File: src/rtl/lsu_mem_if.sv
// Load/store responder between the execute/memory stage and data memory.
// Takes one decoded memory instruction at a time and runs it as a single
// valid/grant/rvalid bus transaction. The pipeline is stalled while the access
// is in flight. Load data comes back lane-aligned and sign- or zero-extended.
module lsu_mem_if #(
    parameter int unsigned DATA_WIDTH     = 32,
    parameter int unsigned TIMEOUT_CYCLES = 16
) (
    input  logic                  clk_i,
    input  logic                  rst_i,
    input  logic                  req_i,
    input  logic                  MemWrite_i,
    input  logic [1:0]            MemType_i,
    input  logic                  MemSign_i,
    input  logic [DATA_WIDTH-1:0] Addr_i,
    input  logic [DATA_WIDTH-1:0] WriteData_i,
    output logic                  stall_o,
    output logic                  done_o,
    output logic                  err_o,
    output logic [DATA_WIDTH-1:0] ReadData_o,
    output logic                  mem_req_o,
    output logic                  mem_we_o,
    output logic [DATA_WIDTH-1:0] mem_addr_o,
    output logic [3:0]            mem_be_o,
    output logic [DATA_WIDTH-1:0] mem_wdata_o,
    input  logic                  mem_gnt_i,
    input  logic                  mem_rvalid_i,
    input  logic [DATA_WIDTH-1:0] mem_rdata_i
);

    localparam logic [1:0] StIdle = 2'd0;
    localparam logic [1:0] StReq  = 2'd1;
    localparam logic [1:0] StWait = 2'd2;
    localparam logic [1:0] StResp = 2'd3;

    // One spare bit so the counter can step past the limit after a late grant.
    localparam int unsigned     CntW    = $clog2(TIMEOUT_CYCLES + 1) + 1;
    localparam logic [CntW-1:0] CntLast = CntW'(TIMEOUT_CYCLES - 1);

    logic [1:0]            state_q, state_d;
    logic [CntW-1:0]       cnt_q;
    logic                  err_q, err_d;
    logic                  we_q, sign_q, byte_q, half_q;
    logic [DATA_WIDTH-1:0] addr_q, wdata_q, rdata_q;
    logic [3:0]            be_q;

    logic                  in_byte, in_half, in_misaligned;
    logic                  accept, busy, timeout;
    logic [3:0]            in_be;
    logic [DATA_WIDTH-1:0] in_wdata;
    logic [7:0]            lane_b;
    logic [15:0]           lane_h;
    logic [DATA_WIDTH-1:0] load_fmt;

    // MemType 2'b11 falls through to word handling everywhere.
    assign in_byte       = (MemType_i == 2'b01);
    assign in_half       = (MemType_i == 2'b10);
    assign in_misaligned = in_half ? Addr_i[0] : (!in_byte && (Addr_i[1:0] != 2'b00));
    assign accept        = (state_q == StIdle) && req_i;
    assign busy          = (state_q == StReq) || (state_q == StWait);
    assign timeout       = (cnt_q >= CntLast);

    // Byte enables and lane-replicated store data for the incoming request
    always_comb begin
        in_be    = 4'b1111;
        in_wdata = WriteData_i;
        if (in_byte) begin
            in_be    = 4'b0001 << Addr_i[1:0];
            in_wdata = {4{WriteData_i[7:0]}};
        end else if (in_half) begin
            in_be    = 4'b0011 << {Addr_i[1], 1'b0};
            in_wdata = {2{WriteData_i[15:0]}};
        end
    end

    // Pick the addressed lane of the returned word and extend it
    always_comb begin
        lane_b = mem_rdata_i[7:0];
        case (addr_q[1:0])
            2'b01:   lane_b = mem_rdata_i[15:8];
            2'b10:   lane_b = mem_rdata_i[23:16];
            2'b11:   lane_b = mem_rdata_i[31:24];
            default: lane_b = mem_rdata_i[7:0];
        endcase
        lane_h = addr_q[1] ? mem_rdata_i[31:16] : mem_rdata_i[15:0];
        // sign_q = 0 means sign-extend
        if (byte_q) begin
            load_fmt = {{24{!sign_q && lane_b[7]}}, lane_b};
        end else if (half_q) begin
            load_fmt = {{16{!sign_q && lane_h[15]}}, lane_h};
        end else begin
            load_fmt = mem_rdata_i;
        end
    end

    // Transaction sequencing; progress on the bus takes priority over timeout
    always_comb begin
        state_d = state_q;
        err_d   = err_q;
        case (state_q)
            StIdle: begin
                if (req_i) begin
                    state_d = in_misaligned ? StResp : StReq;
                    err_d   = in_misaligned;
                end
            end
            StReq: begin
                if (mem_gnt_i) begin
                    state_d = we_q ? StResp : StWait;
                end else if (timeout) begin
                    state_d = StResp;
                    err_d   = 1'b1;
                end
            end
            StWait: begin
                if (mem_rvalid_i) begin
                    state_d = StResp;
                end else if (timeout) begin
                    state_d = StResp;
                    err_d   = 1'b1;
                end
            end
            default: state_d = StIdle;
        endcase
    end

    // State, error flag and busy-cycle counter
    always_ff @(posedge clk_i or posedge rst_i) begin
        if (rst_i) begin
            state_q <= StIdle;
            err_q   <= 1'b0;
            cnt_q   <= '0;
        end else begin
            state_q <= state_d;
            err_q   <= err_d;
            cnt_q   <= busy ? cnt_q + 1'b1 : '0;
        end
    end

    // Request fields captured once at acceptance and held for the whole access
    always_ff @(posedge clk_i or posedge rst_i) begin
        if (rst_i) begin
            we_q    <= 1'b0;
            sign_q  <= 1'b0;
            byte_q  <= 1'b0;
            half_q  <= 1'b0;
            addr_q  <= '0;
            wdata_q <= '0;
            be_q    <= 4'b0000;
        end else if (accept) begin
            we_q    <= MemWrite_i;
            sign_q  <= MemSign_i;
            byte_q  <= in_byte;
            half_q  <= in_half;
            addr_q  <= Addr_i;
            wdata_q <= in_wdata;
            be_q    <= in_be;
        end
    end

    // Load result; only a successful read return updates it
    always_ff @(posedge clk_i or posedge rst_i) begin
        if (rst_i) begin
            rdata_q <= '0;
        end else if ((state_q == StWait) && mem_rvalid_i) begin
            rdata_q <= load_fmt;
        end
    end

    // Reset forces stall low even while a new request is being offered.
    assign stall_o     = !rst_i && (busy || accept);
    assign done_o      = (state_q == StResp);
    assign err_o       = (state_q == StResp) && err_q;
    assign ReadData_o  = rdata_q;
    assign mem_req_o   = (state_q == StReq);
    assign mem_we_o    = we_q;
    assign mem_addr_o  = {addr_q[DATA_WIDTH-1:2], 2'b00};
    assign mem_be_o    = be_q;
    assign mem_wdata_o = wdata_q;

endmodule

File: config.mk
export PLATFORM = ihp-sg13g2
export DESIGN_NAME = lsu_mem_if
export DESIGN_NICKNAME = d
export VERILOG_FILES = /design/src/rtl/lsu_mem_if.sv
export SDC_FILE = /design/constraint.sdc
export NUM_CORES = 1
export LEC_CHECK = 0
export BUFFER_PORTS_ARGS = -buffer_cell sg13g2_buf_2
export CAP_MARGIN = 5
export CORE_MARGIN = 20
export CORE_UTILIZATION = 50
export CTS_BUF_LIST = sg13g2_buf_8
export DETAILED_ROUTE_END_ITERATION = 8
export HOLD_SLACK_MARGIN = 0.03
export PLACE_DENSITY = 0.77
export SLEW_MARGIN = 25
export SYNTH_ARGS = -nofsm -noshare
export SYNTH_HDL_FRONTEND = slang
export SYNTH_SLANG_ARGS = --single-unit
File: constraint.sdc
create_clock -name clk_i -period 2.4 [get_ports clk_i]
set_input_delay 0 -clock clk_i [delete_from_list [all_inputs] [get_ports clk_i]]
set_output_delay 0 -clock clk_i [all_outputs]
set_load 0.02 [all_outputs]
; Word-level counts from Yosys, hierarchy flattened
; Cells that the tools add are included.
[totals]
input_bits = 105
reg_bits = 113
out_inout_bits = 105
[classes]
mux = 22
eq_ne = 11
order_cmp = 1
n_reduce_logical = 16
shift = 2
n_addsub = 1
[ops]
columns = operator, n
row1 = $mux W32, 4
row2 = $pmux W8 S3, 1
row3 = $mux W16, 1
row4 = $eq A2 B2 Y1 const B, 5
row5 = $mux W2, 5
row6 = $mux W4, 2
row7 = $logic_and A1 B1 Y1, 7
row8 = $add A6 B1 Y6 const B, 1
row9 = $eq A2 B1 Y1 const B, 3
row10 = $ge A6 B4 Y1 const B, 1
row11 = $mux W1, 6
row12 = $mux W6, 1
row13 = $ne A2 B2 Y1 const B, 3
row14 = $pmux W2 S3, 1
row15 = $reduce_and A4 Y1, 1
row16 = $shl A1 B2 Y4 const A, 1
row17 = $shl A2 B2 Y4 const A, 1
row18 = $logic_not A1 Y1, 3
row19 = $pmux W1 S3, 1
row20 = $reduce_bool A3 Y1, 1
row21 = $logic_not A2 Y1, 1
row22 = $logic_or A1 B1 Y1, 2
row23 = $reduce_bool A2 Y1, 1

; Depth between registers and ports, before layout
; Gate-level depths: netlist of run 1.
[logic_depth]
ltp_word = 7
ltp_mapped = 7
ltp_nobuf = 4

; Worst setup path before layout of run 1
; Ideal clock, no wire load.
[synth_timing]
path_kind = flip-flop to flip-flop
startpoint = reg addr_q[1]
endpoint = reg rdata_q[16], in the netlist ReadData_o[16]
path_slack_ns = 1.364
setup_ns = 0.121
path_stages_with_launch = 8
required_ns = 2.279
arrival_ns = 0.914
n_path_buf = 3
period_less_slack_ns = 1.036
path_cell_list = dfrbpq_1 buf_8 mux4_1 nor2b_2 o21ai_1 buf_8 buf_16 o21ai_1
[synth_between]
elab_chain_cells = 4
word_cells_on_any_way = 9
cone_classes = eq/ne (3) / mux (4) / reduce/logical (2)
[synth_rtl]
columns = element, line_no
row1 = "start, declared", 44  ; logic [DATA_WIDTH-1:0] addr_q, wdata_q, rdata_q;
row2 = "start signal, assigned", 155  ; addr_q <= Addr_i;
row3 = "$eq A2 B2 Y1, or another cell as far along", 79  ; case (addr_q[1:0])
row4 = $pmux W8 S3 or $logic_and A1 B1 Y1 (tied branches), "79, 90"
row5 = $logic_and A1 B1 Y1 or $mux W32 (tied branches), "88, 89"
row6 = $mux W32 *, 87  ; if (byte_q) begin
row7 = "end signal, assigned", 166  ; rdata_q <= load_fmt;
row8 = "end, declared", 44
; Mark *: on every way between the ends. The rest lies on a longest branch, timed or not.
; A chain may end at the register's enable or synchronous reset.

; Worst setup path after layout of run 1
[layout_timing]
startpoint = reg addr_q[1]
endpoint = reg rdata_q[10], in the netlist ReadData_o[10]
[layout_between]
elab_chain_cells = 4
word_cells_on_any_way = 8
cone_classes = eq/ne (3) / mux (4) / reduce/logical (1)
[layout_rtl]
columns = element, line_no
row1 = $eq A2 B2 Y1 or $eq A2 B1 Y1 (tied branches), 79
row2 = $pmux W8 S3, 79
row3 = $logic_and A1 B1 Y1, 88  ; load_fmt = {{24{!sign_q && lane_b[7]}}, lane_b};
row4 = $mux W32 *, 87
; Marked as above.

==> run_results.csv, run 1 <==
group,metric,value,unit
global_routing,grt_first_pass_wirelength,40700,microns
placement,pre_cts_ws,0.949,ns
timing,fin_ws,0.594,ns
power_and_ir_drop,fin_total_pwr,9.10,mW
logic_synthesis,ys_types,31,
clock_tree,cts-htree-levels,5,
detailed_routing,via_count,5222,
worst_setup_path,critPathSlowestCell,"dlygate4sd3_1",
power_and_ir_drop,pwr-share-clk,0.241,
power_and_ir_drop,pwr_density_cell,616,nW/um^2
finish,share_of_cells_above_drive_strength_1,0.290,
placement,detailed_place_hpwl,19300,microns
logic_synthesis,synth.yosys.warnings,1,
timing,finClkSkew,0.00655,ns
logic_synthesis,synthesis.area_per_instance,18.9,sq um
run_status,violations,"max-fanout violations",
worst_setup_path,crit_path_cell_trace,"buf_1, nand2_1, buf_1, mux2_1, dlygate4sd3_1, nand2_1, a22oi_1",
detailed_routing,detail_route.drc_violations,0,
clock_tree,clock_path_buffers,3,
timing,fmax,0.554,GHz
clock_tree,cts_hold_buffers,96,
logic_synthesis,synth_top_area_cell,"dfrbpq_1",
run_status,outcome,"finished, violations left",
worst_setup_path,startpoint_type,"register",
timing,totalNegativeSetupSlack,0,ns
global_routing,globalRoute.totalOverflow,0,
worst_setup_path,crit_buf_inv,3,
clock_tree,clock_sink_count,113,
clock_tree,clock_tree_root_driver_cell,"buf_8",
timing,final-max-slew-violation-count,0,
worst_setup_path,worst_path_largest_cell_delay,0.37,ns
logic_synthesis,ranking_of_synthesized_cells_by_area,"dfrbpq_1, mux2_1, o21ai_1",
run,drv.max_cap_violation_count,0,
detailed_routing,detail_route.vias_per_cell,5.80,
timing,final_min_period_over_clock_period,0.753,
die,nWellTaps,0,
timing,final.min_clock_period,1.81,ns
worst_setup_path,timing.critical_path.max_delay_family,"buffers and inverters",
power_and_ir_drop,switchingPower,2.51,mW
finish,area_growth_syn_to_layout,43.2,%
finish,fin_util,0.738,
clock_tree,post_cts_repair_resize_count,0,
finish,num_antenna_cells,0,
global_routing,groute.usage.overall,0.107,
worst_setup_path,data_arrival_time_of_the_worst_path,1.96,ns
logic_synthesis,synth.top_cell.area_share,0.537,
clock_tree,setup_repair_bufs_after_cts,0,
worst_hold_path,hold_path_class,"in -> reg",
timing,drv_fanout,1,
clock_tree,clk_latency,0.29,ns
timing,timing.slew.headroom,0.852,
detailed_routing,routed_wirelength,27200,microns
detailed_routing,firstDrtPassIters,4,
global_routing,number_of_antenna_violations_at_the_first_check_in_global_routing,0,
clock_tree,tritoncts_clock_tree,"built",
die,die_width,184,microns
power_and_ir_drop,power.share.combinational,0.307,
worst_setup_path,capturing_element_type_of_the_critical_path,"register",
placement,port_buffers,207,
timing,final_hold_viols,0,
power_and_ir_drop,internal-power,6.58,mW
finish,final_nets,993,
logic_synthesis,ys_seq_elements,113,
clock_tree,cts-buffers-inserted,49,
finish,filler_cell_count,822,
detailed_routing,drt-wirelength-per-cell,30.2,microns
power_and_ir_drop,seqPwrFrac,0.452,
die,die-height,184,microns
power_and_ir_drop,switching_share,0.276,
worst_setup_path,crit_required,2.56,ns
worst_setup_path,critical_path_peak_fanout,8,
logic_synthesis,synth-main-ff-cell,"dfrbpq_1",
clock_tree,clk_transition_reported_paths,0.02,ns
logic_synthesis,synth_cells,545,
timing,timing.final.setup_violations,0,
die,design.die.area,33700,sq um
die,core_region_area,20000,sq um
die,io_pins,210,
global_routing,vias_in_the_first_global_route,5496,
detailed_routing,ant_nets,0,
timing,max_slew.worst_pin.slew,0.370,ns
finish,multiInputGateArea,4020,sq um
power_and_ir_drop,power.ir.vdd_worst,7.86,mV
power_and_ir_drop,p_leak,473,nW
detailed_routing,dr.first_iter.drc_count,297,
logic_synthesis,ys_seq_area_frac,0.537,
die,start_util,0.515,
finish,seq_area,5540,sq um
timing,unrepaired_setup_endpoints_after_global_routing,"false",
die,std_cell_rows,37,
worst_setup_path,critPathKind,"reg -> reg",
placement,routabilityCongestion,0.618,
global_routing,grt_start_max_net_pins,17,
logic_synthesis,syn_area,10300,sq um
worst min-delay path, stage by stage:
cell,delay (ns)
buf_2,0.12
a21o_1,0.13
a22oi_1,0.05
placed cells by master, fill, tap and decap left out, types with 4 or more instances in the layout:
cell type / count
inv_1: 32
o21ai_1: 62
nand2_1: 55
dfrbpq_1: 113
and2_1: 9
nor2_1: 28
nand3_1: 4
mux4_1: 8
a22oi_1: 10
a21oi_1: 41
nor2b_1: 13
buf_1: 57
buf_8: 49
mux2_1: 78
dlygate4sd3_1: 96
buf_2: 208
a21o_1: 4
nand2b_1: 13
stage by stage:
step | hold slack (ns) | std cells | cell area [sq um]
after floorplan | 0.0559 | 546 | 10300
after global placement | 0.180 | 741 | 12000
after detailed placement | 0.179 | 741 | 12000
after CTS | 0.0394 | 901 | 14800
after global routing | 0.0519 | 901 | 14800
final | 0.0524 | 901 | 14800
synthesized netlist by cell type (2+ instances only):
cell        n
o21ai_1    62
buf_2      15
nand2_1    55
xnor2_1     3
nor2_1     28
a221oi_1    3
a22oi_1    10
nor3_1      2
nand2b_1   13
buf_4       5
a21o_1      4
buf_1      46
nor2b_1    13
mux4_1      8
a21oi_1    41
inv_1      17
dfrbpq_1  113
xor2_1      3
nor2_2      2
and2_1      9
buf_8       3
mux2_1     78
nand3_1     4
cell families (layout without fill, tap and decap cells):
family                    Yosys count  after routing  share of synthesized area
xor gates and xnor gates            6              6                    0.00845
DFF                               113            113                      0.537
other                               1              2                   0.000704
AOI/OAI and AO/OA                 121            121                      0.112
and+or+nand+nor                   131            131                      0.102
muxes                              86             86                      0.167
buffers and inverters              87            442                     0.0729
final cells by class:
type,instances,area share
flip-flops and latches,113,0.375
multi-input cells,344,0.272
repair buffers,361,0.262
clock buffers,49,0.0783
inverters,17,0.00627
clock inverters,15,0.00553
tie cells,2,0.000983
flip-flops by register name, summed over array words and instances, names as in the netlist:
name         cells
half_q           1
ReadData_o      32
state_q          2
mem_wdata_o     32
cnt_q            6
sign_q           1
mem_we_o         1
err_q            1
mem_be_o         4
addr_q          32
byte_q           1
power by group through the flow:
stage / registers, mW / logic [mW] / clock network, mW
after CTS: 4.10 / 2.77 / 2.20
after global routing: 4.18 / 3.00 / 2.30
after detailed placement: 4.10 / 2.65 / 0
after floorplan: 4.31 / 1.58 / 0
final: 4.11 / 2.79 / 2.19
after global placement: 4.09 / 2.59 / 0
layer usage:
metal / part of all wire / wire length, microns / global-route usage
Metal5: 0.00026 / 7 / 0
Metal4: 0.030 / 803 / 0.000402
Metal3: 0.44 / 11900 / 0.166
Metal2: 0.53 / 14400 / 0.272
worst paths after layout:
check / from / endpoint / slack [ns] / cells past startpoint
worst max-delay path: addr_q[1] / ReadData_o[10] / 0.59 / 7
worst min-delay path: MemType_i[0] / mem_be_o[0] / 0.05 / 3
worst max register to register: addr_q[1] / ReadData_o[10] / 0.59 / 7
worst min register to register: mem_wdata_o[23] / mem_wdata_o[23] / 0.28 / 2
max in group asynchronous: rst_i / ReadData_o[29] / 1.66 / 5
min in group asynchronous: rst_i / mem_wdata_o[13] / 0.20 / 3
No activity file was read; power rests on OpenSTA's default activity.
==> run 2: changes to the inputs <==
==> constraint.sdc (replaced) <==
create_clock -name clk_i -period 1.7 [get_ports clk_i]
set_input_delay 0 -clock clk_i [delete_from_list [all_inputs] [get_ports clk_i]]
set_output_delay 0 -clock clk_i [all_outputs]
set_load 0.02 [all_outputs]
==> run_results.csv, run 2 (synthesized netlist as in run 1, its figures left out) <==
group,metric,value,unit
die,std_cell_rows,37,
timing,unrepaired_setup_endpoints_after_global_routing,"false",
global_routing,globalRoute.totalOverflow,0,
detailed_routing,via_count,5198,
finish,layout_common_cells,"buf_2, dfrbpq_1, dlygate4sd3_1, mux2_1, o21ai_1",
worst_setup_path,data_arrival_time_of_the_worst_path,1.59,ns
finish,fin_util,0.742,
worst_setup_path,timing.critical_path.max_delay_family,"buffers and inverters",
worst_setup_path,startpoint_type,"register",
run_status,outcome,"finished, violations left",
power_and_ir_drop,power.ir.vdd_worst,17.3,mV
finish,filler_cell_count,820,
worst_setup_path,crit_required,1.86,ns
finish,area_growth_syn_to_layout,44.1,%
global_routing,metal4_usage,0.00456,
die,io_pins,210,
clock_tree,clock_path_buffers,3,
timing,finClkSkew,0.00372,ns
die,die_width,184,microns
finish,share_of_cells_above_drive_strength_1,0.290,
clock_tree,setup_repair_bufs_after_cts,0,
worst_setup_path,critPathSlowestCell,"dfrbpq_1",
detailed_routing,dr.first_iter.drc_count,321,
global_routing,groute.usage.overall,0.107,
timing,final.min_clock_period,1.44,ns
timing,final_hold_viols,0,
timing,drv_fanout,1,
clock_tree,clock_sink_count,113,
global_routing,grt_use_metal2,0.275,
worst_setup_path,crit_path_cell_trace,"buf_1, nand2_1, buf_1, mux2_1, o21ai_1, o21ai_1",
worst_hold_path,hold_path_class,"in -> reg",
run,drv.max_cap_violation_count,0,
die,core_region_area,20000,sq um
finish,mostFrequentLayoutCell,"buf_2",
die,die-height,184,microns
finish,final_nets,1001,
timing,timing.slew.headroom,0.846,
global_routing,grt_first_pass_wirelength,40900,microns
timing,totalNegativeSetupSlack,0,ns
die,nWellTaps,0,
finish,num_antenna_cells,0,
placement,routabilityCongestion,0.607,
clock_tree,clk_transition_reported_paths,0.02,ns
global_routing,vias_in_the_first_global_route,5516,
detailed_routing,ant_nets,0,
die,design.die.area,33700,sq um
timing,final_min_period_over_clock_period,0.847,
power_and_ir_drop,p_leak,471,nW
detailed_routing,detail_route.vias_per_cell,5.72,
global_routing,gr-usage-metal3,0.163,
die,start_util,0.515,
clock_tree,clk_latency,0.30,ns
timing,final-max-slew-violation-count,0,
timing,holdWs,0.0481,ns
worst_setup_path,critical_path_peak_fanout,8,
worst_setup_path,crit_buf_inv,2,
run_status,violations,"max-fanout violations",
worst_setup_path,capturing_element_type_of_the_critical_path,"register",
placement,port_buffers,207,
worst_setup_path,worst_path_largest_cell_delay,0.25,ns
detailed_routing,drt-wirelength-per-cell,30.1,microns
clock_tree,tritoncts_clock_tree,"built",
detailed_routing,routed_wirelength,27400,microns
timing,fmax,0.695,GHz
timing,max_slew.worst_pin.slew,0.385,ns
clock_tree,clock_tree_root_driver_cell,"buf_8",
timing,timing.final.setup_violations,0,
power_and_ir_drop,pwr_density_cell,867,nW/um^2
placement,detailed_place_hpwl,19900,microns
global_routing,grt.busiest_layer,"Metal2",
worst_setup_path,critPathKind,"reg -> reg",
global_routing,grt_start_max_net_pins,17,
detailed_routing,firstDrtPassIters,4,
global_routing,number_of_antenna_violations_at_the_first_check_in_global_routing,0,
clock_tree,cts-buffers-inserted,49,
detailed_routing,detail_route.drc_violations,0,
clock_tree,cts-htree-levels,5,
## run 2: cell types whose count changed in the layout (fill, tap and decap cells not counted), sizes merged
cell         previous run  this run
buf                   314       320
dlygate4sd3            96        98
## run 2: tightest hold or removal path, delay by kind of cell
kind / cells / cell delay, ns
buf+inv: 1 / 0.07
mux: 1 / 0.09
compound gates: 2 / 0.12
## run 2: layer usage
metal	share of wire	wire [microns]	up-vias
Metal5	0.00011	3	-
Metal3	0.43	11700	118
Metal4	0.030	826	2
Metal1	-	-	2653
Metal2	0.54	14800	2425
## run 2: what timing repair did
action,4_1_cts,5_1_grt
hold endpoints to repair,89,0
gates resized for setup,0,0
endpoints found under the setup margin,0,0
hold buffers,98,0
## run 2: final cells by class
| type | instances | area [sq um] | area share |
|---|---|---|---|
| Timing Repair Buffer | 369 | 3950 | 0.266 |
| Clock inverter | 15 | 81.6 | 0.00550 |
| Inverter | 17 | 94.3 | 0.00635 |
| Tie cell | 2 | 14.5 | 0.000977 |
| Clock buffer | 49 | 1160 | 0.0778 |
| Multi-Input combinational cell | 344 | 4020 | 0.270 |
| Sequential cell | 113 | 5540 | 0.373 |
## run 2: path summary, 6_finish.rpt
check                                start              end  slack, ns  cells past startpoint
hold reg to reg            mem_wdata_o[16]  mem_wdata_o[16]       0.28                      2
setup / recovery                 addr_q[1]    ReadData_o[2]       0.26                      6
min in group asynchronous            rst_i   mem_wdata_o[8]       0.37                      3
max in group asynchronous            rst_i       addr_q[30]       0.80                      5
setup reg to reg                 addr_q[1]    ReadData_o[2]       0.26                      6
hold / removal              mem_rdata_i[6]    ReadData_o[6]       0.05                      4
## run 2: power breakdown
group	internal, mW	switching [mW]
sequential	5.31	0.486
combinational	1.89	2.10
clock	2.13	0.965
## run 2: metrics by stage
stage	worst slack, ns	power [mW]	cells	instance area [sq um]
2_1_floorplan	0.502	8.31	546	10300
3_3_place_gp	0.354	9.47	747	12000
3_5_place_dp	0.284	9.59	747	12000
4_1_cts	0.278	12.9	909	14900
5_1_grt	0.170	13.5	909	14900
6_report	0.261	12.9	909	14900
==> run 3: changes to the inputs <==
--- a/config.mk
+++ b/config.mk
@@ -8,7 +8,7 @@
 export BUFFER_PORTS_ARGS = -buffer_cell sg13g2_buf_2
 export CAP_MARGIN = 5
 export CORE_MARGIN = 20
-export CORE_UTILIZATION = 50
+export CORE_UTILIZATION = 48
 export CTS_BUF_LIST = sg13g2_buf_8
 export DETAILED_ROUTE_END_ITERATION = 8
 export HOLD_SLACK_MARGIN = 0.03
==> constraint.sdc (replaced) <==
create_clock -name clk_i -period 1.3 [get_ports clk_i]
set_input_delay 0 -clock clk_i [delete_from_list [all_inputs] [get_ports clk_i]]
set_output_delay 0 -clock clk_i [all_outputs]
set_load 0.02 [all_outputs]
==> run_results.csv, run 3 (synthesized netlist as in run 1, its figures left out) <==
group,metric,value,unit
run_status,outcome,"finished, violations left",
run_status,violations,"max-fanout violations",
worst_setup_path,critical_path_peak_fanout,4,
clock_tree,tritoncts_clock_tree,"built",
global_routing,globalRoute.totalOverflow,0,
die,std_cell_rows,38,
clock_tree,cts-buffers-inserted,49,
worst_setup_path,startpoint_type,"input port",
placement,place.detailed.instances,751,
finish,final_nets,1007,
detailed_routing,detail_route.drc_violations,0,
worst_setup_path,timing.critical_path.max_delay_family,"buffers and inverters",
die,io_pins,210,
die,core_region_area,21000,sq um
finish,mostFrequentLayoutCell,"buf_2",
global_routing,grt_first_pass_wirelength,39900,microns
clock_tree,clock_tree_root_driver_cell,"buf_8",
finish,final_cell_count_no_fill,915,
timing,final.min_clock_period,1.24,ns
run,drv.max_cap_violation_count,0,
finish,fin_util,0.712,
worst_setup_path,worst_path_most_repeated_cell,"dlygate4sd3_1",
finish,num_antenna_cells,0,
clock_tree,clk_latency,0.30,ns
die,nWellTaps,0,
detailed_routing,routed_wirelength,26900,microns
placement,detailed_place_hpwl,19500,microns
worst_setup_path,capturing_element_type_of_the_critical_path,"register",
detailed_routing,drt-wirelength-per-cell,29.4,microns
global_routing,groute.usage.overall,0.102,
worst_setup_path,depth_of_the_critical_timing_path_with_buffers_and_inverters_included,7,
detailed_routing,dr.first_iter.drc_count,297,
timing,fmax,0.807,GHz
die,start_util,0.492,
placement,port_buffers,207,
timing,drv_fanout,1,
timing,finClkSkew,0.00463,ns
worst_hold_path,hold_path_depth,4,
timing,final_hold_viols,0,
clock_tree,clock_sink_count,113,
timing,timing.slew.headroom,0.873,
worst_setup_path,crit_required,1.47,ns
detailed_routing,detailroute.wirelength.metal3,12000,microns
detailed_routing,ant_nets,0,
global_routing,grt_start_max_net_pins,17,
detailed_routing,detail_route.vias_per_cell,5.65,
detailed_routing,firstDrtPassIters,4,
finish,share_of_cells_above_drive_strength_1,0.297,
power_and_ir_drop,fin_total_pwr,16.9,mW
worst_setup_path,crit_buf_inv,3,
timing,final-max-slew-violation-count,0,
finish,area_growth_syn_to_layout,44.8,%
worst_setup_path,critPathKind,"in -> reg",
timing,timing.final.setup_violations,0,
timing,final_min_period_over_clock_period,0.953,
clock_tree,cts-htree-levels,5,
worst_setup_path,crit_path_cell_trace,"buf_2, dlygate4sd3_1, nand2b_1, a21o_1, nand3_1, a221oi_1, dlygate4sd3_1",
detailed_routing,maxUsedRoutingLayer,"Metal4",
placement,routabilityCongestion,0.607,
timing,max_slew.worst_pin.slew,0.319,ns
detailed_routing,metal2_length,14300,microns
power_and_ir_drop,power.ir.vdd_worst,10.3,mV
worst_hold_path,hold_path_class,"in -> reg",
power_and_ir_drop,pwr_density_cell,1130,nW/um^2
clock_tree,clock_path_buffers,3,
power_and_ir_drop,p_leak,526,nW
detailed_routing,via_count,5170,
die,die-height,187,microns
worst_setup_path,critPathSlowestCell,"dlygate4sd3_1",
detailed_routing,metal4RoutedLength,654,microns
die,design.die.area,34800,sq um
clock_tree,clk_transition_reported_paths,0.02,ns
finish,layout_common_cells,"buf_2, dfrbpq_1, dlygate4sd3_1, mux2_1, o21ai_1",
clock_tree,setup_repair_bufs_after_cts,0,
die,die_width,187,microns
worst_setup_path,worst_path_largest_cell_delay,0.42,ns
global_routing,vias_in_the_first_global_route,5580,
global_routing,number_of_antenna_violations_at_the_first_check_in_global_routing,0,
worst_setup_path,data_arrival_time_of_the_worst_path,1.41,ns
worst_setup_path,ff2ff_path_depth,5,
==> run 3: cell count changes in the layout (fill, tap and decap cells not counted) <==
cell,previous run,this run
buf_2,209,216
and4_2,0,1
and4_1,1,0
dlygate4sd3_1,98,100
buf_1,61,58
==> run 3: final cells by class <==
| class | count | area, sq um |
|---|---|---|
| clock buffers | 49 | 1160 |
| clock inverters | 15 | 81.6 |
| fillers | 890 | 6030 |
| inverters | 17 | 94.3 |
| multi-input cells | 344 | 4020 |
| flip-flops and latches | 113 | 5540 |
| tie cells | 2 | 14.5 |
| repair buffers | 375 | 4030 |
==> run 3: worst reg2reg max path, stage delays in order, from the launching register on <==
cell and delay, ns:
dfrbpq_1 0.25, mux4_1 0.27, nor2b_2 0.10, o21ai_1 0.16, buf_1 0.21, o21ai_1 0.12
==> run 3: stage by stage <==
stage               setup TNS [ns]  cell area, sq um  worst slack [ns]  hold WS [ns]
floorplan                        0             10300             0.102        0.0559
global placement                 0             12100             0.162         0.187
detailed placement               0             12100             0.110         0.186
CTS                              0             14900            0.0473        0.0365
global route               -0.0377             14900           -0.0377        0.0402
finish                           0             14900            0.0613        0.0531
==> run 3: power by group <==
group | internal [mW] | total (mW) | switching [mW]
sequential | 6.94 | 7.57 | 0.629
combinational | 2.49 | 5.26 | 2.76
clock | 2.78 | 4.06 | 1.28
==> run 3: layer usage <==
metal   GRT usage  vias up
Metal1          -     2671
Metal2      0.260     2397
Metal3      0.159      102
Metal4   0.000392        0
Metal5          0        -
==> run 3: final timing paths <==
path / startpoint / to / slack, ns
max: MemType_i[1] / state_q[1] / 0.06
min: mem_rdata_i[4] / ReadData_o[4] / 0.05
max reg2reg: addr_q[1] / ReadData_o[21] / 0.06
min reg2reg: ReadData_o[4] / ReadData_o[4] / 0.28
max in group asynchronous: rst_i / ReadData_o[0] / 0.78
min in group asynchronous: rst_i / cnt_q[0] / 0.11
==> run 3: timing repair <==
action | in CTS | in global routing
hold buffers | 100 | 0
endpoints found under the hold margin | 90 | 0
gates resized for setup | 0 | 2
setup endpoints to repair | 0 | 2
